This design was run with modified .lib files in place of the original ASAP7 PDK's. Gate delays, capacitances and power were changed (see the excerpt below), so these are not the results of the original ASAP7. The PDK's .lef, .gds and wire RC files are unchanged.

<file path="config.mk">
export PLATFORM = asap7
export DESIGN_NAME = nth_band_predictor
export DESIGN_NICKNAME = d
export VERILOG_FILES = /design/src/rtl/nth_band_predictor_pkg.sv /design/src/rtl/nth_band_param_latch.sv /design/src/rtl/nth_band_predictor.sv
export SDC_FILE = /design/constraint.sdc
export NUM_CORES = 1
export LEC_CHECK = 0
export ABC_AREA = 1
export ABC_CLOCK_PERIOD_IN_PS = 375
export BC_NLDM_LIB_FILES = /design/modified/asap7sc7p5t_AO_RVT_FF_nldm_211120.lib /design/modified/asap7sc7p5t_INVBUF_RVT_FF_nldm_220122.lib /design/modified/asap7sc7p5t_OA_RVT_FF_nldm_211120.lib /design/modified/asap7sc7p5t_SIMPLE_RVT_FF_nldm_211120.lib /design/modified/asap7sc7p5t_SEQ_RVT_FF_nldm_220123.lib
export BUFFER_PORTS_ARGS = -buffer_cell BUFx2_ASAP7_75t_R
export CORE_MARGIN = 3
export CORE_UTILIZATION = 40
export CORNER = BC
export CTS_BUF_LIST = BUFx8_ASAP7_75t_R
export DETAILED_ROUTE_END_ITERATION = 16
export SLEW_MARGIN = 15
export SYNTH_ARGS = -nofsm -noshare
export SYNTH_HDL_FRONTEND = slang
export SYNTH_SLANG_ARGS = --single-unit
</file>
<file path="constraint.sdc">
# times in ps, capacitances in fF
create_clock -name clk -period 375 [get_ports clk]
set_clock_uncertainty 20 [all_clocks]
set_input_delay 56.25 -clock clk [delete_from_list [all_inputs] [get_ports clk]]
set_output_delay 56.25 -clock clk [all_outputs]
set_load 1 [all_outputs]
</file>
<file path="src/rtl/nth_band_predictor_pkg.sv">
// Shared constants, derived datapath widths and the output saturation helper
// for the LCPLC non-first-band predictor.
package nth_band_predictor_pkg;

  // Alpha is unsigned Q1.(ALPHA_WIDTH-1): one integer bit, the rest fraction.
  function automatic int alpha_frac(input int alpha_width);
    return alpha_width - 1;
  endfunction

  function automatic int diff_width(input int data_width);
    return data_width + 1;
  endfunction

  function automatic int prod_width(input int data_width, input int alpha_width);
    return data_width + alpha_width + 2;
  endfunction

  function automatic int sum_width(input int data_width, input int alpha_width);
    return prod_width(data_width, alpha_width) - alpha_frac(alpha_width) + 1;
  endfunction

  // Clamp to the signed range of a DATA_WIDTH+1 bit two's complement result.
  function automatic logic signed [63:0] saturate(input logic signed [63:0] value,
                                                  input int data_width);
    logic signed [63:0] hi;
    logic signed [63:0] lo;
    hi = (64'sd1 <<< data_width) - 64'sd1;
    lo = -(64'sd1 <<< data_width);
    if (value > hi) return hi;
    if (value < lo) return lo;
    return value;
  endfunction

endpackage

</file>
<file path="src/rtl/nth_band_param_latch.sv">
// Holds the per-block {alpha, xmean, xhatmean} set, its full flag and the
// in-block sample counter that decides when the next set may be taken.
module nth_band_param_latch
  import nth_band_predictor_pkg::*;
#(
  parameter int DATA_WIDTH     = 16,
  parameter int ALPHA_WIDTH    = 10,
  parameter int BLOCK_SIZE_LOG = 8
) (
  input  logic                   clk,
  input  logic                   rst,
  input  logic                   sample_accept,
  input  logic                   alpha_valid,
  input  logic [ALPHA_WIDTH-1:0] alpha_data,
  input  logic                   xmean_valid,
  input  logic [DATA_WIDTH-1:0]  xmean_data,
  input  logic                   xhatmean_valid,
  input  logic [DATA_WIDTH-1:0]  xhatmean_data,
  output logic                   alpha_ready,
  output logic                   xmean_ready,
  output logic                   xhatmean_ready,
  output logic                   full,
  output logic [ALPHA_WIDTH-1:0] alpha,
  output logic [DATA_WIDTH-1:0]  xmean,
  output logic [DATA_WIDTH-1:0]  xhatmean
);

  logic [BLOCK_SIZE_LOG-1:0] count;
  logic                      last_sample;
  logic                      param_ready;
  logic                      load;

  assign last_sample = sample_accept && (count == {BLOCK_SIZE_LOG{1'b1}});
  // The next set may load in the very cycle the current block's last sample leaves.
  assign param_ready = rst && (!full || last_sample);
  assign load        = param_ready && alpha_valid && xmean_valid && xhatmean_valid;

  assign alpha_ready    = param_ready;
  assign xmean_ready    = param_ready;
  assign xhatmean_ready = param_ready;

  always_ff @(posedge clk) begin
    if (!rst) begin
      count <= '0;
      full  <= 1'b0;
    end else begin
      if (sample_accept) count <= count + BLOCK_SIZE_LOG'(1);
      if (load) full <= 1'b1;
      else if (last_sample) full <= 1'b0;
    end
  end

  always_ff @(posedge clk) begin
    if (load) begin
      alpha    <= alpha_data;
      xmean    <= xmean_data;
      xhatmean <= xhatmean_data;
    end
  end

endmodule

</file>
<file path="src/rtl/nth_band_predictor.sv">
// Inter-band prediction alpha*(xhat - xhatmean) + xmean for one non-first
// LCPLC band, as a three-stage valid/ready pipeline.
module nth_band_predictor
  import nth_band_predictor_pkg::*;
#(
  parameter int DATA_WIDTH     = 16,
  parameter int ALPHA_WIDTH    = 10,
  parameter int BLOCK_SIZE_LOG = 8
) (
  input  logic                   clk,
  input  logic                   rst,
  input  logic                   xhat_valid,
  output logic                   xhat_ready,
  input  logic [DATA_WIDTH-1:0]  xhat_data,
  input  logic                   xmean_valid,
  output logic                   xmean_ready,
  input  logic [DATA_WIDTH-1:0]  xmean_data,
  input  logic                   xhatmean_valid,
  output logic                   xhatmean_ready,
  input  logic [DATA_WIDTH-1:0]  xhatmean_data,
  input  logic                   alpha_valid,
  output logic                   alpha_ready,
  input  logic [ALPHA_WIDTH-1:0] alpha_data,
  output logic                   prediction_valid,
  input  logic                   prediction_ready,
  output logic [DATA_WIDTH:0]    prediction_data
);

  localparam int ALPHA_FRAC = alpha_frac(ALPHA_WIDTH);
  localparam int DIFF_W     = diff_width(DATA_WIDTH);
  localparam int PROD_W     = prod_width(DATA_WIDTH, ALPHA_WIDTH);
  localparam int SUM_W      = sum_width(DATA_WIDTH, ALPHA_WIDTH);

  logic                   full;
  logic                   advance;
  logic                   sample_accept;
  logic [ALPHA_WIDTH-1:0] alpha_held;
  logic [DATA_WIDTH-1:0]  xmean_held;
  logic [DATA_WIDTH-1:0]  xhatmean_held;

  assign advance       = !prediction_valid || prediction_ready;
  assign xhat_ready    = rst && full && advance;
  assign sample_accept = xhat_valid && xhat_ready;

  nth_band_param_latch #(
    .DATA_WIDTH     (DATA_WIDTH),
    .ALPHA_WIDTH    (ALPHA_WIDTH),
    .BLOCK_SIZE_LOG (BLOCK_SIZE_LOG)
  ) u_param_latch (
    .clk            (clk),
    .rst            (rst),
    .sample_accept  (sample_accept),
    .alpha_valid    (alpha_valid),
    .alpha_data     (alpha_data),
    .xmean_valid    (xmean_valid),
    .xmean_data     (xmean_data),
    .xhatmean_valid (xhatmean_valid),
    .xhatmean_data  (xhatmean_data),
    .alpha_ready    (alpha_ready),
    .xmean_ready    (xmean_ready),
    .xhatmean_ready (xhatmean_ready),
    .full           (full),
    .alpha          (alpha_held),
    .xmean          (xmean_held),
    .xhatmean       (xhatmean_held)
  );

  logic signed [DIFF_W-1:0] diff_p0;
  logic signed [DIFF_W-1:0] diff_p1;
  logic [ALPHA_WIDTH-1:0]   alpha_p1;
  logic [DATA_WIDTH-1:0]    xmean_p1;
  logic                     vld_p1;
  logic signed [PROD_W-1:0] prod_p1;
  logic signed [PROD_W-1:0] prod_p2;
  logic [DATA_WIDTH-1:0]    xmean_p2;
  logic                     vld_p2;
  logic signed [SUM_W-1:0]  sum_p2;
  logic [DATA_WIDTH:0]      sat_p2;

  // Stage 1: difference against the reference-band mean, parameters follow the sample.
  assign diff_p0 = $signed({1'b0, xhat_data}) - $signed({1'b0, xhatmean_held});

  // Stage 2: scale by alpha at full precision.
  assign prod_p1 = PROD_W'(diff_p1) * PROD_W'($signed({1'b0, alpha_p1}));

  // Stage 3: floor-shift out the alpha fraction, re-centre on xmean, clamp.
  assign sum_p2 = SUM_W'(prod_p2 >>> ALPHA_FRAC) + SUM_W'($signed({1'b0, xmean_p2}));
  assign sat_p2 = (DATA_WIDTH + 1)'(saturate(64'(sum_p2), DATA_WIDTH));

  always_ff @(posedge clk) begin
    if (!rst) begin
      vld_p1           <= 1'b0;
      vld_p2           <= 1'b0;
      prediction_valid <= 1'b0;
      prediction_data  <= '0;
    end else if (advance) begin
      vld_p1           <= sample_accept;
      vld_p2           <= vld_p1;
      prediction_valid <= vld_p2;
      prediction_data  <= sat_p2;
    end
  end

  always_ff @(posedge clk) begin
    if (advance) begin
      diff_p1  <= diff_p0;
      alpha_p1 <= alpha_held;
      xmean_p1 <= xmean_held;
      prod_p2  <= prod_p1;
      xmean_p2 <= xmean_p1;
    end
  end

endmodule

</file>
<file path="asap7_excerpts/config.mk">
# Excerpt of asap7/config.mk
# A value set with ?= is a default, which the design's own settings replace.
export DONT_USE_CELLS          = *x1p*_ASAP7* *xp*_ASAP7*
export DONT_USE_CELLS          += SDF* ICG*
export MIN_ROUTING_LAYER       ?= M2
export MIN_CLK_ROUTING_LAYER   ?= M4
export MAX_ROUTING_LAYER       ?= M7
</file>
<file path="asap7_excerpts/tech.lef">
# Excerpt of asap7/lef/asap7_tech_1x_201209.lef
LAYER M1
  TYPE ROUTING ;
  DIRECTION VERTICAL ;
  PITCH 0.036 ;
  WIDTH 0.018 ;
END M1
LAYER M2
  TYPE ROUTING ;
  DIRECTION HORIZONTAL ;
  WIDTH 0.018 ;
  PITCH 0.045 0.036 ;
END M2
LAYER M3
  TYPE ROUTING ;
  DIRECTION VERTICAL ;
  PITCH 0.036 ;
  WIDTH 0.018 ;
END M3
LAYER M4
  TYPE ROUTING ;
  DIRECTION HORIZONTAL ;
  PITCH 0.048 ;
  WIDTH 0.024 ;
END M4
LAYER M5
  TYPE ROUTING ;
  DIRECTION VERTICAL ;
  PITCH 0.048 ;
  WIDTH 0.024 ;
END M5
LAYER M6
  TYPE ROUTING ;
  DIRECTION HORIZONTAL ;
  PITCH 0.064 ;
  WIDTH 0.032 ;
END M6
LAYER M7
  TYPE ROUTING ;
  DIRECTION VERTICAL ;
  PITCH 0.064 ;
  WIDTH 0.032 ;
  TYPE ROUTING ;
  DIRECTION VERTICAL ;
END M7
# Excerpt of asap7/lef/asap7sc7p5t_28_R_1x_220121a.lef
SITE asap7sc7p5t
  CLASS CORE ;
  SIZE 0.054 BY 0.270 ;
END asap7sc7p5t
</file>
<file path="asap7_excerpts/setRC.tcl">
# Excerpt of asap7/setRC.tcl
# kohm/um and fF/um, for estimates until the routed wires are extracted.
set_layer_rc -layer M2 -resistance 4.62311E-02 -capacitance 1.84542E-01
set_layer_rc -layer M3 -resistance 3.63251E-02 -capacitance 1.53955E-01
set_layer_rc -layer M4 -resistance 2.03083E-02 -capacitance 1.89434E-01
set_layer_rc -layer M5 -resistance 1.93005E-02 -capacitance 1.71593E-01
set_layer_rc -layer M6 -resistance 1.18619E-02 -capacitance 1.76146E-01
set_layer_rc -layer M7 -resistance 1.25311E-02 -capacitance 1.47030E-01
set_wire_rc -signal -resistance 3.23151E-02 -capacitance 1.73323E-01
set_wire_rc -clock -resistance 5.13971E-02 -capacitance 1.44549E-01
</file>
<file path="asap7_excerpts/modified/cells.lib">
/* modified .lib (not the original values) */
/* Excerpt of the modified library that the flow read. It holds, for a selection of cell families,
   the type with the most instances after synthesis of run 1. It also covers part of the worst setup
   path after layout of run 1. Delay tables are given for some arcs of that path, cut to the rows
   and columns near its slews and loads. Of an arc's conditions, only those that set its delay on
   the path are kept. Further tables are examples, with their first few index points only. Units and
   nominal conditions, the same in each file, are given once. Other cells, attributes and tables are
   omitted. */
/* /design/modified/asap7sc7p5t_AO_RVT_FF_nldm_211120.lib (modified) */
library (asap7sc7p5t_AO_RVT_FF_nldm_211120) {
  delay_model : table_lookup;
  capacitive_load_unit (1,ff);
  leakage_power_unit : "1pW";
  time_unit : "1ps";
  voltage_unit : "1V";
  nom_voltage : 0.77;
  lu_table_template (delay_template_7x7_x1) {
    variable_1 : input_net_transition;
    variable_2 : total_output_net_capacitance;
  }
  cell (AO21x1_ASAP7_75t_R) {
    area : 0.08748;
    leakage_power () {
      value : 145.987;
    }
    pin (Y) {
      direction : output;
      function : "(A1 * A2) + (B)";
    }
    pin (A1) {
      direction : input;
      capacitance : 0.607608;
      rise_capacitance : 0.607608;
      fall_capacitance : 0.599365;
    }
    pin (A2) {
      direction : input;
      capacitance : 0.62149;
      rise_capacitance : 0.62149;
      fall_capacitance : 0.621321;
    }
    pin (B) {
      direction : input;
      capacitance : 0.621774;
      rise_capacitance : 0.614282;
      fall_capacitance : 0.621774;
    }
  }
  cell (AO221x1_ASAP7_75t_R) {
    area : 0.1458;
    pin (Y) {
      direction : output;
      function : "(A1 * A2) + (B1 * B2) + (C)";
      timing () {
        related_pin : "B1";
        timing_sense : positive_unate;
        timing_type : combinational;
        when : "(A1 * !A2 * B2 * !C)";
        cell_rise (delay_template_7x7_x1) {
          index_1 ("10, 20");
          index_2 ("0.72, 1.44");
          values ( \
            "15.9134, 18.1727", \
            "18.3555, 20.6081" \
          );
        }
      }
    }
    pin (A1) {
      direction : input;
      capacitance : 0.51391;
      rise_capacitance : 0.506542;
      fall_capacitance : 0.51391;
    }
    pin (A2) {
      direction : input;
      capacitance : 0.480408;
      rise_capacitance : 0.477621;
      fall_capacitance : 0.480408;
    }
    pin (B1) {
      direction : input;
      capacitance : 0.559026;
      rise_capacitance : 0.559013;
      fall_capacitance : 0.559026;
    }
    pin (B2) {
      direction : input;
      capacitance : 0.526834;
      rise_capacitance : 0.526834;
      fall_capacitance : 0.521861;
    }
    pin (C) {
      direction : input;
      capacitance : 0.523724;
      rise_capacitance : 0.516154;
      fall_capacitance : 0.523724;
    }
  }
}
/* /design/modified/asap7sc7p5t_INVBUF_RVT_FF_nldm_220122.lib (modified) */
library (asap7sc7p5t_INVBUF_RVT_FF_nldm_211120) {
  lu_table_template (delay_template_7x7_x1) {
    variable_1 : input_net_transition;
    variable_2 : total_output_net_capacitance;
  }
  cell (BUFx2_ASAP7_75t_R) {
    area : 0.0729;
    leakage_power () {
      value : 217.447;
    }
    pin (Y) {
      direction : output;
      function : "A";
    }
    pin (A) {
      direction : input;
      capacitance : 0.467404;
      rise_capacitance : 0.467404;
      fall_capacitance : 0.467132;
    }
  }
  cell (BUFx3_ASAP7_75t_R) {
    area : 0.08748;
    pin (Y) {
      direction : output;
      function : "A";
      timing () {
        related_pin : "A";
        timing_sense : positive_unate;
        timing_type : combinational;
        cell_fall (delay_template_7x7_x1) {
          index_1 ("5, 10, 20");
          index_2 ("1.44, 2.88");
          values ( \
            "7.18343, 8.13356", \
            "8.13563, 9.08647", \
            "9.95536, 10.904" \
          );
        }
      }
    }
    pin (A) {
      direction : input;
      capacitance : 0.561746;
      rise_capacitance : 0.561626;
      fall_capacitance : 0.561746;
    }
  }
  cell (INVx1_ASAP7_75t_R) {
    area : 0.04374;
    leakage_power () {
      value : 69.4725;
    }
    pin (Y) {
      direction : output;
      function : "!A";
      timing () {
        related_pin : "A";
        timing_sense : negative_unate;
        timing_type : combinational;
        cell_fall (delay_template_7x7_x1) {
          index_1 ("5, 10, 20");
          index_2 ("0.72, 1.44, 2.88");
          values ( \
            "3.28549, 4.46515, 6.81054", \
            "4.1373, 5.5557, 7.95879", \
            "5.20898, 7.11214, 10.0512" \
          );
        }
      }
    }
    pin (A) {
      direction : input;
      capacitance : 0.676879;
      rise_capacitance : 0.676841;
      fall_capacitance : 0.676879;
    }
  }
}
/* /design/modified/asap7sc7p5t_OA_RVT_FF_nldm_211120.lib (modified) */
library (asap7sc7p5t_OA_RVT_FF_nldm_211120) {
  lu_table_template (delay_template_7x7_x1) {
    variable_1 : input_net_transition;
    variable_2 : total_output_net_capacitance;
  }
  cell (OA21x2_ASAP7_75t_R) {
    area : 0.10206;
    leakage_power () {
      value : 256.913;
    }
    pin (Y) {
      direction : output;
      function : "(A1 * B) + (A2 * B)";
      timing () {
        related_pin : "A1";
        timing_sense : positive_unate;
        timing_type : combinational;
        cell_rise (delay_template_7x7_x1) {
          index_1 ("5, 10");
          index_2 ("1.44, 2.88, 5.76");
          values ( \
            "15.9379, 18.5166, 22.9338", \
            "17.4271, 20.0065, 24.4202" \
          );
        }
      }
    }
    pin (A1) {
      direction : input;
      capacitance : 0.51942;
      rise_capacitance : 0.512501;
      fall_capacitance : 0.51942;
    }
    pin (A2) {
      direction : input;
      capacitance : 0.544732;
      rise_capacitance : 0.544732;
      fall_capacitance : 0.544674;
    }
    pin (B) {
      direction : input;
      capacitance : 0.53451;
      rise_capacitance : 0.53451;
      fall_capacitance : 0.528572;
    }
  }
}
/* /design/modified/asap7sc7p5t_SIMPLE_RVT_FF_nldm_211120.lib (modified) */
library (asap7sc7p5t_SIMPLE_RVT_FF_nldm_250407) {
  lu_table_template (delay_template_7x7) {
    variable_1 : input_net_transition;
    variable_2 : total_output_net_capacitance;
  }
  power_lut_template (power_template_7x7) {
    variable_1 : input_transition_time;
    variable_2 : total_output_net_capacitance;
  }
  cell (AND2x2_ASAP7_75t_R) {
    area : 0.08748;
    cell_leakage_power : 149.879;
    leakage_power () {
      value : 149.879;
    }
    pin (Y) {
      direction : output;
      function : "(A * B)";
      timing () {
        related_pin : "B";
        timing_sense : positive_unate;
        timing_type : combinational;
        cell_rise (delay_template_7x7) {
          index_1 ("5, 10, 20");
          index_2 ("1.44, 2.88, 5.76");
          values ( \
            "9.60472, 11.2622, 14.1122", \
            "10.5649, 12.2152, 15.074", \
            "12.3248, 13.9743, 16.8466" \
          );
        }
      }
    }
    pin (A) {
      direction : input;
      capacitance : 0.497664;
      rise_capacitance : 0.497664;
      fall_capacitance : 0.487728;
    }
    pin (B) {
      direction : input;
      capacitance : 0.50777;
      rise_capacitance : 0.507002;
      fall_capacitance : 0.50777;
    }
  }
  cell (FAx1_ASAP7_75t_R) {
    area : 0.20412;
    cell_leakage_power : 234.142;
    leakage_power () {
      value : 234.142;
    }
    pin (CON) {
      direction : output;
      function : "(!A * !B) + (!A * !CI) + (!B * !CI)";
      internal_power () {
        related_pin : "CI";
        rise_power (power_template_7x7) {
          index_1 ("5, 10");
          index_2 ("0.72, 1.44, 2.88");
          values ( \
            "1.05994, 1.06724, 1.07261", \
            "1.04434, 1.05579, 1.06567" \
          );
        }
      }
    }
    pin (SN) {
      direction : output;
      function : "(A * B * !CI) + (A * !B * CI) + (!A * B * CI) + (!A * !B * !CI)";
      timing () {
        related_pin : "CI";
        timing_sense : positive_unate;
        timing_type : combinational;
        when : "(A * !B)";
        cell_rise (delay_template_7x7) {
          index_1 ("5, 10");
          index_2 ("0.72, 1.44, 2.88");
          values ( \
            "19.7331, 26.618, 40.2184", \
            "20.8117, 27.7441, 41.3874" \
          );
        }
      }
    }
    pin (A) {
      direction : input;
      capacitance : 1.77765;
      rise_capacitance : 1.77765;
      fall_capacitance : 1.77602;
    }
    pin (B) {
      direction : input;
      capacitance : 1.95052;
      rise_capacitance : 1.94768;
      fall_capacitance : 1.95052;
    }
    pin (CI) {
      direction : input;
      capacitance : 1.43662;
      rise_capacitance : 1.43466;
      fall_capacitance : 1.43662;
    }
  }
  cell (NAND2x1_ASAP7_75t_R) {
    area : 0.08748;
    cell_leakage_power : 95.6599;
    leakage_power () {
      value : 95.6599;
    }
    pin (Y) {
      direction : output;
      function : "(!A) + (!B)";
      timing () {
        related_pin : "B";
        timing_sense : negative_unate;
        timing_type : combinational;
        cell_rise (delay_template_7x7) {
          index_1 ("5, 10");
          index_2 ("0.72, 1.44, 2.88, 5.76");
          values ( \
            "3.61317, 4.82101, 7.12078, 11.5783", \
            "4.52624, 5.75151, 8.05632, 12.5451" \
          );
        }
      }
      internal_power () {
        related_pin : "B";
        rise_power (power_template_7x7) {
          index_1 ("5, 10, 20");
          index_2 ("0.72, 1.44, 2.88");
          values ( \
            "0.520574, 0.569156, 0.613607", \
            "0.474794, 0.516944, 0.56597", \
            "0.45861, 0.483825, 0.517653" \
          );
        }
      }
    }
    pin (A) {
      direction : input;
      capacitance : 0.744496;
      rise_capacitance : 0.744496;
      fall_capacitance : 0.721264;
    }
    pin (B) {
      direction : input;
      capacitance : 0.745579;
      rise_capacitance : 0.744469;
      fall_capacitance : 0.745579;
    }
  }
  cell (NOR2x1_ASAP7_75t_R) {
    area : 0.08748;
    cell_leakage_power : 87.1585;
    leakage_power () {
      value : 87.1585;
    }
    pin (Y) {
      direction : output;
      function : "(!A * !B)";
      timing () {
        related_pin : "A";
        timing_sense : negative_unate;
        timing_type : combinational;
        cell_rise (delay_template_7x7) {
          index_1 ("5, 10");
          index_2 ("0.72, 1.44, 2.88");
          values ( \
            "4.66781, 5.96741, 8.50925", \
            "5.50625, 6.84733, 9.40188" \
          );
        }
      }
    }
    pin (A) {
      direction : input;
      capacitance : 0.773502;
      rise_capacitance : 0.747452;
      fall_capacitance : 0.773502;
    }
    pin (B) {
      direction : input;
      capacitance : 0.783975;
      rise_capacitance : 0.783975;
      fall_capacitance : 0.782583;
    }
  }
  cell (OR2x2_ASAP7_75t_R) {
    area : 0.08748;
    cell_leakage_power : 263.794;
    leakage_power () {
      value : 263.794;
    }
    pin (Y) {
      direction : output;
      function : "(A) + (B)";
      timing () {
        related_pin : "A";
        timing_sense : positive_unate;
        timing_type : combinational;
        cell_rise (delay_template_7x7) {
          index_1 ("5, 10");
          index_2 ("1.44, 2.88");
          values ( \
            "10.5699, 12.3129", \
            "11.7249, 13.4633" \
          );
        }
      }
    }
    pin (A) {
      direction : input;
      capacitance : 0.459295;
      rise_capacitance : 0.449209;
      fall_capacitance : 0.459295;
    }
    pin (B) {
      direction : input;
      capacitance : 0.457634;
      rise_capacitance : 0.457634;
      fall_capacitance : 0.457177;
    }
  }
  cell (XOR2x2_ASAP7_75t_R) {
    area : 0.16038;
    cell_leakage_power : 260.238;
    leakage_power () {
      value : 260.238;
    }
    pin (Y) {
      direction : output;
      function : "(A * !B) + (!A * B)";
      timing () {
        related_pin : "A";
        timing_sense : non_unate;
        timing_type : combinational;
        cell_rise (delay_template_7x7) {
          index_1 ("5, 10, 20");
          index_2 ("1.44, 2.88, 5.76");
          values ( \
            "24.4097, 27.1416, 31.7921", \
            "25.9603, 28.6965, 33.346", \
            "28.6569, 31.3954, 36.0479" \
          );
        }
      }
    }
    pin (A) {
      direction : input;
      capacitance : 0.975909;
      rise_capacitance : 0.900345;
      fall_capacitance : 0.975909;
    }
    pin (B) {
      direction : input;
      capacitance : 1.06011;
      rise_capacitance : 1.06011;
      fall_capacitance : 1.0537;
    }
  }
}
/* /design/modified/asap7sc7p5t_SEQ_RVT_FF_nldm_220123.lib (modified) */
library (asap7sc7p5t_SEQ_RVT_FF_nldm_220123) {
  lu_table_template (delay_template_7x7) {
    variable_1 : input_net_transition;
    variable_2 : total_output_net_capacitance;
  }
  power_lut_template (passive_power_template_7x1) {
    variable_1 : input_transition_time;
  }
  cell (DFFHQNx1_ASAP7_75t_R) {
    area : 0.2916;
    leakage_power () {
      value : 198.921;
    }
    pin (QN) {
      direction : output;
      function : "IQN";
      timing () {
        related_pin : "CLK";
        timing_sense : non_unate;
        timing_type : rising_edge;
        cell_fall (delay_template_7x7) {
          index_1 ("5, 10");
          index_2 ("0.72, 1.44, 2.88");
          values ( \
            "30.9322, 34.3574, 39.9029", \
            "32.3962, 35.8244, 41.3712" \
          );
        }
      }
    }
    pin (CLK) {
      direction : input;
      capacitance : 0.448929;
      rise_capacitance : 0.445006;
      fall_capacitance : 0.448929;
      internal_power () {
        when : "(!D * !QN)";
        fall_power (passive_power_template_7x1) {
          index_1 ("5, 10");
          values ( \
            "0.956219, 0.9485" \
          );
        }
      }
    }
    pin (D) {
      direction : input;
      capacitance : 0.534361;
      rise_capacitance : 0.534361;
      fall_capacitance : 0.53256;
    }
    ff (IQN,IQNN) {
      clocked_on : "CLK";
      next_state : "!D";
    }
  }
}
</file>
Results with the modified .lib:
# Yosys cells after proc, flatten, opt, wreduce, memory -nomap -nowiden
# Cells that the tools add are included.
# op_classes
add_sub_neg,3
multipliers,1
n_lt_le_gt_ge,2
n_eq_ne,1
muxes,9
reduce_logical,13
# op_table
operator,n
two-way mux 17 bit,4
multiplier 17 x 11 -> 28 bit,1
adder 19 x 17 -> 20 bit,1
> comparator 20 x 17 -> 1 bit (second input constant),1
less-than comparator 20 x 17 -> 1 bit (second input constant),1
subtractor 16 x 16 -> 17 bit,1
adder 8 x 1 -> 8 bit (second input constant),1
== test 8 bit (second input constant),1
logical AND 1 bit,8
two-way mux 1 bit,5
logical NOT 1 bit,2
logical OR 1 bit,2
nonzero test 2 bit,1
# totals
ff_bits,158
inputBits,65
output_inout_bits,22
wordCells,43

# Depth between registers and ports, before layout
# Gate-level depths: netlist of run 1.
# logic_depth
word_depth,11
ltp_mapped,30
ltp_nobuf,28

# Hierarchy
# Synthesis of run 1 repeated with hierarchy kept, for this count alone.
# hier_totals
cells_unflattened,1887
hier_area_um2,208.742
# modules_own_cells
module,n_inst,cells_per_inst,area_each_um2
nth_band_predictor,1,1605,172.379
nth_band_param_latch,1,282,36.363

# Worst setup path after synthesis of run 1
# OpenSTA, ideal clock, no wires.
# synth_timing
path_kind,register to register
startpoint,reg diff_p1[16]
endpoint,reg prod_p2[26]
setup_ps,14.3
arrival_time_ps,357.8
t_required_ps,340.7
slack_ps,-17.1
stages_incl_launch_ff,22
path_cell_list,DFFHQNx1 -> BUFx3 -> NOR2x1 -> XOR2x2 -> XOR2x2 -> INVx1 -> FAx1 -> FAx1 -> FAx1 -> FAx1 -> NOR2x1 -> NOR2x1 -> AND2x2 -> AND2x2 -> AO221x1 -> INVx1 -> NAND2x1 -> INVx1 -> NAND3x1 -> NAND2x1 -> NAND2x1 -> NAND2x1
# synth_between
elab_chain_len,1
# synth_rtl
element,line_no,text
start: declaration,nth_band_predictor.sv:69,logic signed [DIFF_W-1:0] diff_p1;
start signal: assignment,nth_band_predictor.sv:106,diff_p1 <= diff_p0;
multiplier 17 x 11 -> 28 bit,nth_band_predictor.sv:84,"assign prod_p1 = PROD_W'(diff_p1) * PROD_W'($signed({1'b0, alpha_p1}));"
end signal: assignment,nth_band_predictor.sv:109,prod_p2 <= prod_p1;
end: declaration,nth_band_predictor.sv:74,logic signed [PROD_W-1:0] prod_p2;
# No other way between the ends.
# A chain may end at the register's enable or synchronous reset.

# Worst setup path after layout of run 1
# layout_timing
startpoint,reg alpha_p1[4]
endpoint,reg prod_p2[23]
# layout_between
elab_chain_len,1
# layout_rtl
element,line_no,text
start: declaration,nth_band_predictor.sv:70,logic [ALPHA_WIDTH-1:0] alpha_p1;
start signal: assignment,nth_band_predictor.sv:107,alpha_p1 <= alpha_held;
multiplier 17 x 11 -> 28 bit,nth_band_predictor.sv:84,
# No other way between the ends.

# Cells and area after synthesis of run 1, for the excerpt's cell types
# synth_cells_by_type
cell_type,n,area_um2
INVx1,405,17.715
NAND2x1,296,25.894
NOR2x1,283,24.757
DFFHQNx1,149,43.448
FAx1,148,30.210
AO21x1,102,8.923
AND2x2,82,7.173
BUFx2,60,4.374
XOR2x2,58,9.302
OA21x2,51,5.205
OR2x2,13,1.137
AO221x1,6,0.875
BUFx3,3,0.262
other types (25),169,23.299
all cells,1825,202.575

# Slew, load and delay along the final worst setup path of run 1
# With extracted wires. A load is pins plus wire; the timer also models wire resistance, so a delay can differ from the table's value at that load.
# layout_launch
path_kind,register to register
launch_clock_arrival_ps,29.5
# layout_arcs
cell_type,pins,edges,input_wire_delay_ps,input_transition_ps,load_cap_fF,cell_delay_ps
DFFHQNx1,CLK -> QN,rise -> fall,0.0,8.4,2.37,38.9
BUFx6f,A -> Y,fall -> fall,0.2,21.7,6.90,10.6
BUFx3,A -> Y,fall -> fall,0.7,6.5,1.85,7.7
NOR2x1,A -> Y,fall -> rise,0.2,4.0,0.96,4.9
XOR2x2,A -> Y,rise -> rise,0.1,8.0,1.54,25.5
XOR2x2,A -> Y,rise -> rise,0.1,9.6,1.55,26.0
FAx1,CI -> SN,rise -> fall,0.1,9.7,1.28,26.9
INVx1,A -> Y,fall -> rise,0.2,23.1,2.21,10.2
FAx1,A -> SN,rise -> fall,0.3,13.4,0.75,22.9
INVx1,A -> Y,fall -> rise,0.0,15.6,1.61,7.5
FAx1,CI -> SN,rise -> rise,0.2,9.7,0.75,21.0
INVx1,A -> Y,rise -> fall,0.0,19.7,1.82,7.8
[... 2 more ...],-,-,-,-,-,-
BUFx3,A -> Y,fall -> fall,0.0,13.9,1.61,8.9
NAND2x1,B -> Y,fall -> rise,0.1,3.7,1.39,4.5
INVx1,A -> Y,rise -> fall,0.1,9.1,0.88,4.3
NOR2x1,B -> Y,fall -> rise,0.1,4.9,1.22,4.9
AND2x2,B -> Y,rise -> rise,0.1,7.6,1.81,10.5
AO21x1,A2 -> Y,rise -> rise,0.1,6.3,2.03,14.5
AO221x1,B1 -> Y,rise -> rise,0.1,13.5,0.69,16.7
INVx1,A -> Y,rise -> fall,0.0,8.2,0.81,4.0
NAND2x1,B -> Y,fall -> rise,0.1,4.5,1.95,5.5
XOR2x2,B -> Y,rise -> rise,0.2,9.6,0.89,25.2
NAND2x1,B -> Y,rise -> fall,0.1,7.6,0.86,3.5
NAND2x1,B -> Y,fall -> rise,0.1,7.7,0.58,3.9
# layout_capture
arrival_time_ps,372.7
t_required_ps,374.2
slack_ps,1.5

Results with the modified .lib:
==> results of run 1 <==
## flip-flops by register name, indices dropped and copies added, names as in the netlist, 8 cells and up
signal                  cells
xmean_p1                   16
alpha_p1                   10
u_param_latch.xhatmean     16
diff_p1                    17
u_param_latch.count         8
prediction_data            17
u_param_latch.xmean        16
u_param_latch.alpha        10
xmean_p2                   16
prod_p2                    19
## worst max-delay path, stage by stage (launching register included)
cell and delay (ps):
DFFHQNx1 39, BUFx6f 11, BUFx3 8, NOR2x1 5
XOR2x2 25, XOR2x2 26, FAx1 27, INVx1 10
FAx1 23, INVx1 8, FAx1 21, INVx1 8
FAx1 24, BUFx3 9, NAND2x1 4, INVx1 4
NOR2x1 5, AND2x2 11, AO21x1 14, AO221x1 17
INVx1 4, NAND2x1 5, XOR2x2 25, NAND2x1 3
NAND2x1 4
## metrics by stage
step                      utilization  worst slack (ps)  TNS (ps)  instance area [sq um]
after floorplan                     -            -13.41    -13.41                  202.7
after global placement         0.4314            -14.89    -29.43                  214.5
after detailed placement       0.4314            -21.91    -75.39                  214.5
after CTS                      0.4460            0.6729         0                  221.8
after global routing           0.4556            -9.964    -76.28                  226.6
final                          0.4556             1.471         0                  226.6
## cells in the final DEF (no fill, tap or decap), types with 12 or more instances in the layout
cell type  Yosys  routed
AOI21x1       33      33
BUFx3          3     107
BUFx6f         6      12
OA21x2        51      51
DFFHQNx1     149     149
BUFx2         60      87
NOR2x1       283     273
INVx1        405     400
AND2x2        82      82
OR2x2         13      13
NAND2x1      296     289
FAx1         148     148
NAND3x1       36      35
XNOR2x2       21      21
AO21x1       102     102
BUFx8          0      17
XOR2x2        58      58
NAND2x2       11      18
NOR2x2         9      19
## timing repair
action                                 in CTS  in global routing
pin swaps                                  11                 67
gates cloned                                0                  1
setup endpoints to repair                  14                 15
gates resized for setup                     0                 30
setup buffers                              14                 37
endpoints found under the hold margin       0                  0
## layer usage
| layer | wire length (um) | track usage | share of wire | up-vias |
|---|---|---|---|---|
| M3 | 1764 | 0.1102 | 0.49 | 453 |
| M2 | 1458 | 0.1234 | 0.41 | 6978 |
| M6 | 0 | 0 | 0 | 0 |
| M5 | 70 | 0.01144 | 0.020 | 6 |
| M4 | 270 | 0.01547 | 0.076 | 75 |
| M7 | 0 | 0 | 0 | - |
| M1 | - | - | - | 5324 |
## final timing paths
kind                startpoint            to  slack (ps)  cells after the start
setup / recovery   alpha_p1[4]   prod_p2[23]           1                     24
hold / removal    xmean_p1[11]  xmean_p2[11]          11                      1
setup reg to reg   alpha_p1[4]   prod_p2[23]           1                     24
hold reg to reg   xmean_p1[11]  xmean_p2[11]          11                      1
## cell usage after synthesis (3+ instances only)
master / instances / area, sq um
INVx1: 405 / 17.71
MAJx2: 5 / 0.6561
AND2x2: 82 / 7.173
OAI21x1: 8 / 0.9331
AND3x1: 10 / 0.8748
NAND2x1: 296 / 25.89
AOI21x1: 33 / 3.849
NOR2x2: 9 / 1.312
XNOR2x2: 21 / 3.368
NOR2x1: 283 / 24.76
XOR2x2: 58 / 9.302
BUFx3: 3 / 0.2624
FAx1: 148 / 30.21
AO221x1: 6 / 0.8748
NAND3x1: 36 / 5.774
OA21x2: 51 / 5.205
OR2x2: 13 / 1.137
NAND2x2: 11 / 1.604
BUFx2: 60 / 4.374
AO21x1: 102 / 8.923
DFFHQNx1: 149 / 43.45
BUFx6f: 6 / 0.8748
AO32x1: 7 / 0.8165
## kinds of logic after synthesis
logic type      after synthesis  share of synthesized area
xor+xnor                     82                    0.06514
flops                       149                     0.2145
fa+ha+maj                   153                     0.1524
simple gates                746                     0.3426
buf+inv                     480                     0.1180
compound gates              215                     0.1074
## final cells by class
cell class,instances,area (sq um)
Sequential cell,149,43.45
Clock inverter,15,3.076
Inverter,408,18.01
Fill cell,2573,270.8
Timing Repair Buffer,208,17.98
Multi-Input combinational cell,1196,136.3
Tap cell,164,4.782
Clock buffer,17,2.974
==> impl_metrics.env, run 1 <==
export IMPL_final_max_slew_viol_count=0
export IMPL_routed_wl_um=3564
export IMPL_grt_pass1_vias=12260
export IMPL_worst_setup_path_start_kind="flop"
export IMPL_hold_class="reg -> reg"
export IMPL_finalHoldViolations=0
export IMPL_rows=82
export IMPL_vias_per_cell=5.951
export IMPL_required_ps=374
export IMPL_design_die_area_sq_um=812.5
export IMPL_relSlewSlack=0.4630
export IMPL_via_count=12840
export IMPL_synthArstFlopShare=0
export IMPL_dr_pass1_iters=4
export IMPL_ys_ff_latch=149
export IMPL_numCtsBuffers=17
export IMPL_fin_crit_sh=0.9961
export IMPL_cp_end_kind="flop"
export IMPL_final_nets=2193
export IMPL_cts_tree="done"
export IMPL_die_y_um=28.50
export IMPL_wl_per_cell_um=1.652
export IMPL_track_usage=0.05392
export IMPL_grt_pass1_wl_um=5885
export IMPL_cp_max_fo=5
export IMPL_syn_to_final_growth_pct=11.86
export IMPL_status="finished, final reports clean"
export IMPL_cap_violations=0
export IMPL_clk_path_buf_depth=2
export IMPL_antenna_cells=0
export IMPL_critPathKind="reg -> reg"
export IMPL_synth_area_sq_um=202.6
export IMPL_grt_overflow=0
export IMPL_io_buffers=86
export IMPL_hold_worst_slack_ps=11.06
export IMPL_grt_max_degree=72
export IMPL_coreArea_sq_um=497.4
export IMPL_fmax_ghz=2.677
export IMPL_layout_cells_non_filler=2157
export IMPL_arrival_ps=373
export IMPL_drc=0
export IMPL_syn_nets=2038
export IMPL_cts_sinks=149
export IMPL_gp_congestion=0.5794
export IMPL_tightest_slew_ps=171.9
export IMPL_final_setup_viol_count=0
export IMPL_root_buffer="BUFx8"
export IMPL_fp_dieW_um=28.50
export IMPL_dp_cells=2074
export IMPL_cts_htree_levels=4
export IMPL_synth_seq_area_share=0.2145
export IMPL_avgSynthCellArea_sq_um=0.1110
export IMPL_clk_pin_slew_ps=9
export IMPL_drt_iter0_drc=251
export IMPL_ant_nets=0
export IMPL_io_pins=87
export IMPL_rsz0062_at_grt="yes"
export IMPL_min_period_ps=373.5
export IMPL_start_util=0.4073
export IMPL_synth_ff_type="DFFHQNx1"
export IMPL_syn_inst=1825
export IMPL_cts_hold_buf=0
export IMPL_drive_gt1_frac=0.2624
export IMPL_dp_hpwl_um=3041
export IMPL_ys_warn_count=1
export IMPL_clkLatencyLatePin_ps=30
export IMPL_synth_cell_types=38
Power of run 1 is not shown: default switching activity piles up to over one toggle a cycle in this logic, so the estimate is an artifact.
==> run 2: changes to the inputs <==
CORE_ASPECT_RATIO = 1.1   (was not set)
Results with the modified .lib:
==> impl_metrics.env, run 2 (same netlist as run 1, synthesis figures left out) <==
export IMPL_status="finished, final reports clean"
export IMPL_drc=0
export IMPL_rows=86
export IMPL_fin_crit_sh=0.9798
export IMPL_final_setup_viol_count=0
export IMPL_drt_iter0_drc=256
export IMPL_cts_tree="done"
export IMPL_clk_path_buf_depth=2
export IMPL_tns_ps=0
export IMPL_cp_end_kind="flop"
export IMPL_fp_dieW_um=27.46
export IMPL_r2r_cells=24
export IMPL_min_period_ps=367.4
export IMPL_grt_pass1_wl_um=5860
export IMPL_die_y_um=29.60
export IMPL_cts_sinks=149
export IMPL_rsz0062_at_grt="yes"
export IMPL_io_buffers=86
export IMPL_worstHoldEndpoint="xmean_p2[9]"
export IMPL_final_cell_mix="INVx1, NAND2x1, NOR2x1"
export IMPL_syn_to_final_growth_pct=12.66
export IMPL_grt_max_degree=71
export IMPL_start_util=0.4080
export IMPL_vias_per_cell=5.871
export IMPL_final_nets=2214
export IMPL_coreArea_sq_um=496.5
export IMPL_hold_path_depth=1
export IMPL_track_usage=0.05408
export IMPL_multi_input_area_sq_um=137.0
export IMPL_seqCellArea_sq_um=43.45
export IMPL_holdCritStartpoint="xmean_p1[9]"
export IMPL_grt_overflow=0
export IMPL_critPathKind="reg -> reg"
export IMPL_worst_setup_path_start_kind="flop"
export IMPL_drive_gt1_frac=0.2757
export IMPL_required_ps=376
export IMPL_reg2reg_slack_ps=8
export IMPL_dp_hpwl_um=3034
export IMPL_finalHoldViolations=0
export IMPL_setup_slack_ps=7.586
export IMPL_dp_slack_ps=-20.74
export IMPL_fmax_ghz=2.722
export IMPL_hold_class="reg -> reg"
export IMPL_startpoint="alpha_p1[7]"
export IMPL_cts_htree_levels=4
export IMPL_cp_max_fo=3
export IMPL_hold_worst_slack_ps=9.087
export IMPL_relSlewSlack=0.5035
export IMPL_wl_per_cell_um=1.625
export IMPL_io_pins=87
export IMPL_layout_cells_non_filler=2185
export IMPL_largest_reg_flops=19
export IMPL_grt_pass1_vias=12260
export IMPL_antenna_cells=0
export IMPL_ant_nets=0
export IMPL_mostFrequentLayoutCell="INVx1"
export IMPL_fill_cells=2587
export IMPL_final_max_slew_viol_count=0
export IMPL_design_die_area_sq_um=812.8
export IMPL_tightest_slew_ps=158.9
export IMPL_largestRegisters="prod_p2 (19), diff_p1 (17), prediction_data (17)"
export IMPL_arrival_ps=368
export IMPL_largest_register="prod_p2"
export IMPL_reg2reg_from="alpha_p1[7]"
export IMPL_clkLatencyLatePin_ps=30
export IMPL_via_count=12830
export IMPL_root_buffer="BUFx8"
export IMPL_clk_pin_slew_ps=8
export IMPL_cap_violations=0
export IMPL_r2r_end="prod_p2[23]"
export IMPL_gp_congestion=0.5779
export IMPL_routed_wl_um=3550
export IMPL_numCtsBuffers=17
export IMPL_dr_pass1_iters=4
export IMPL_dp_cells=2080
-- run 2: changes by cell type in the layout (fill, tap and decap cells not counted), moves of 7 or more --
cell    previous run  this run
BUFx3            107       122
NOR2x1           273       263
NOR2x2            19        29
BUFx6f            12        19
-- run 2: final cells by class --
| class | instances | area share |
|---|---|---|
| flip-flops and latches | 149 | 0.1904 |
| clock inverters | 12 | 0.005622 |
| well taps | 172 | 0.02198 |
| clock buffers | 19 | 0.01457 |
| multi-input cells | 1196 | 0.6005 |
| repair buffers | 229 | 0.08803 |
| inverters | 408 | 0.07896 |
-- run 2: critical path: stages, from the launching register on --
cell and delay [ps]:
DFFHQNx1 36, BUFx3 10, NOR2x1 6, XNOR2x2 26, XNOR2x2 22, XNOR2x2 27, XOR2x2 27, FAx1 23
INVx1 8, FAx1 25, BUFx3 9, XNOR2x2 27, INVx1 5, AND3x1 11, NAND2x1 4, NAND2x1 5
NAND2x1 4, NAND2x1 7, NAND2x1 5, NAND2x2 6, NAND2x1 4, NAND2x1 6, XOR2x2 25, NAND2x1 3
NAND2x1 4
-- run 2: timing repair --
item | CTS | global route
endpoints found under the setup margin | 14 | 15
pin swaps | 8 | 87
resized for setup | 0 | 47
hold endpoints to repair | 0 | 0
hold buffers | 0 | 0
setup buffers | 9 | 67
-- run 2: how the worst max path moves through the flow --
stage / slack (ps) / endpoint / depth (start not counted)
2_1_floorplan: -13 / prod_p2[26] / 21
3_3_place_gp: -15 / prod_p2[26] / 21
3_5_place_dp: -21 / prod_p2[26] / 21
4_1_cts: 0.4 / prod_p2[23] / 22
5_1_grt: -5 / prod_p2[27] / 28
6_report: 8 / prod_p2[23] / 24
-- run 2: metal layers --
layer	global-route usage	wire, um	part of all wire	vias to the layer above
M7	0	0	0	-
M4	0.01472	255	0.072	73
M2	0.1210	1415	0.40	6956
M1	-	-	-	5370
M6	0	0	0	0
M3	0.1104	1769	0.50	429
M5	0.01522	111	0.031	0
-- run 2: through the flow --
stage          cell area (sq um)    util
6_report                   228.2  0.4596
5_1_grt                    228.2  0.4596
4_1_cts                    220.1  0.4433
3_5_place_dp               214.7  0.4324
3_3_place_gp               214.7  0.4324
2_1_floorplan              202.7       -
Power of run 2 is left out for the same reason.
==> run 3: changes to the inputs <==
CORE_MARGIN = not set   (was 3)
SYNTH_HIERARCHICAL = 1   (was not set)
SYNTH_MINIMUM_KEEP_SIZE = 0   (was not set)
Results with the modified .lib:
==> impl_metrics.env, run 3 <==
export IMPL_status="finished, final reports clean"
export IMPL_syn_to_final_growth_pct=11.18
export IMPL_drive_gt1_frac=0.2537
export IMPL_worst_setup_path_start_kind="flop"
export IMPL_clkLatencyLatePin_ps=31
export IMPL_gp_congestion=0.5641
export IMPL_largest_register="prod_p2"
export IMPL_synthTopCellsByCount="INVx1, NOR2x1, NAND2x1, DFFHQNx1, FAx1"
export IMPL_critPathKind="reg -> reg"
export IMPL_min_period_ps=368.9
export IMPL_grt_overflow=0
export IMPL_tightest_slew_ps=100.6
export IMPL_detailed_place_area_sq_um=219.6
export IMPL_start_util=0.4047
export IMPL_relSlewSlack=0.6857
export IMPL_root_buffer="BUFx8"
export IMPL_via_count=13130
export IMPL_holdCritStartpoint="alpha_data[6]"
export IMPL_arrival_ps=366
export IMPL_dp_slack_ps=-5.907
export IMPL_clk_path_buf_depth=2
export IMPL_cts_htree_levels=4
export IMPL_final_setup_viol_count=0
export IMPL_track_usage=0.07359
export IMPL_synth_ff_type="DFFHQNx1"
export IMPL_cap_violations=0
export IMPL_wl_per_cell_um=1.626
export IMPL_synth_cell_types=40
export IMPL_dr_pass1_iters=4
export IMPL_design_die_area_sq_um=617.3
export IMPL_io_buffers=86
export IMPL_avgSynthCellArea_sq_um=0.1106
export IMPL_clk_pin_slew_ps=9
export IMPL_syn_nets=2100
export IMPL_finalHoldViolations=0
export IMPL_hold_worst_slack_ps=7.596
export IMPL_fin_crit_sh=0.9838
export IMPL_yosys_area_top_type="DFFHQNx1"
export IMPL_dp_hpwl_um=3064
export IMPL_largestRegisters="prod_p2 (19), diff_p1 (17), prediction_data (17)"
export IMPL_fp_dieW_um=23.78
export IMPL_coreArea_sq_um=515.8
export IMPL_startpoint="alpha_p1[7]"
export IMPL_ant_nets=0
export IMPL_syn_inst=1887
export IMPL_synth_area_leaders="DFFHQNx1, FAx1, NOR2x1"
export IMPL_final_cell_mix="INVx1, NOR2x1, NAND2x1"
export IMPL_cts_hold_buf=0
export IMPL_cp_max_fo=8
export IMPL_setup_slack_ps=6.064
export IMPL_grt_pass1_wl_um=5980
export IMPL_mostFrequentLayoutCell="INVx1"
export IMPL_largest_reg_flops=19
export IMPL_synth_seq_area_share=0.2081
export IMPL_cts_tree="done"
export IMPL_routed_wl_um=3620
export IMPL_grt_pass1_vias=12770
export IMPL_antenna_cells=0
export IMPL_reg2reg_from="alpha_p1[7]"
export IMPL_io_pins=87
export IMPL_final_max_slew_viol_count=0
export IMPL_required_ps=372
export IMPL_drt_iter0_drc=189
export IMPL_yosysTopAreaCellShare=0.2081
export IMPL_synth_most_common_cell="INVx1"
export IMPL_grt_max_degree=51
export IMPL_ys_warn_count=33
export IMPL_cts_sinks=149
export IMPL_final_nets=2250
export IMPL_drc=0
export IMPL_hold_class="in -> reg"
export IMPL_cp_end_kind="flop"
export IMPL_synth_area_sq_um=208.7
export IMPL_rows=88
export IMPL_final_area_sq_um=232.1
export IMPL_rsz0062_at_grt="yes"
export IMPL_numCtsBuffers=17
export IMPL_die_y_um=25.96
export IMPL_fmax_ghz=2.711
export IMPL_vias_per_cell=5.900
export IMPL_ys_ff_latch=149
export IMPL_synthArstFlopShare=0
## run 3: changes by cell type after synthesis, sizes merged, moves of 3 or more
cell   previous run  this run
AND3             12        17
NAND3            36        30
AOI21            33        12
NOR2            292       317
AO22              1         6
AO32              7         3
NAND2           307       358
OR2              13        19
OA21             51        16
XNOR2            22        19
INV             408       440
AND2             84        68
AO21            102       124
## run 3: cell families (layout without fill, tap and decap cells)
group           after synthesis  count (layout)  synth area share
compound gates              183             183           0.08605
xor+xnor                     78              78           0.06070
fa+ha+maj                   154             154            0.1485
buf+inv                     510             673            0.1222
flops                       149             149            0.2081
simple gates                813             813            0.3744
## run 3: timing repair
action	4_1_cts	5_1_grt
endpoints found under the setup margin	1	18
pin swaps	1	77
hold endpoints to repair	0	0
resized for setup	0	25
gates cloned	0	1
setup buffers	1	60
## run 3: final timing paths
path / to / slack [ps] / cells after the start
min: u_param_latch/alpha[6] / 8 / 3
max: prod_p2[18] / 6 / 20
max reg2reg: prod_p2[18] / 6 / 20
min reg2reg: xmean_p2[12] / 12 / 1
## run 3: layer usage
| metal | GRT usage | wire, um |
|---|---|---|
| M2 | 0.1588 | 1338 |
| M4 | 0.01543 | 202 |
| M5 | 0.01050 | 57 |
| M7 | 0 | 0 |
| M6 | 0 | 0 |
| M3 | 0.1682 | 2021 |
## run 3: final cells by class
cell class | count | area [sq um]
clock buffers | 17 | 2.974
repair buffers | 201 | 17.19
flip-flops and latches | 149 | 43.45
fillers | 2684 | 283.7
clock inverters | 15 | 2.916
inverters | 440 | 19.36
well taps | 176 | 5.132
multi-input cells | 1228 | 141.0
## run 3: critical path: stages (launching register included)
cell and delay [ps]:
DFFHQNx1 40, BUFx3 13, OR2x2 14, FAx1 39, FAx1 27, INVx1 9, FAx1 22, INVx1 8
FAx1 22, INVx1 8, FAx1 32, NOR2x1 11, NOR2x1 6, BUFx3 8, AND2x4 8, AO21x1 15
AO21x2 18, NAND2x1 6, XNOR2x1 16, NAND2x1 4, NAND2x1 4
## run 3: through the flow
stage          TNS, ps  std cells    util
4_1_cts              0       2166  0.4373
5_1_grt         -48.69       2226  0.4499
3_3_place_gp    -2.863       2133  0.4257
6_report             0       2226  0.4499
2_1_floorplan   -56.07       1887       -
3_5_place_dp    -8.908       2133  0.4257
Power of run 3 is left out for the same reason.
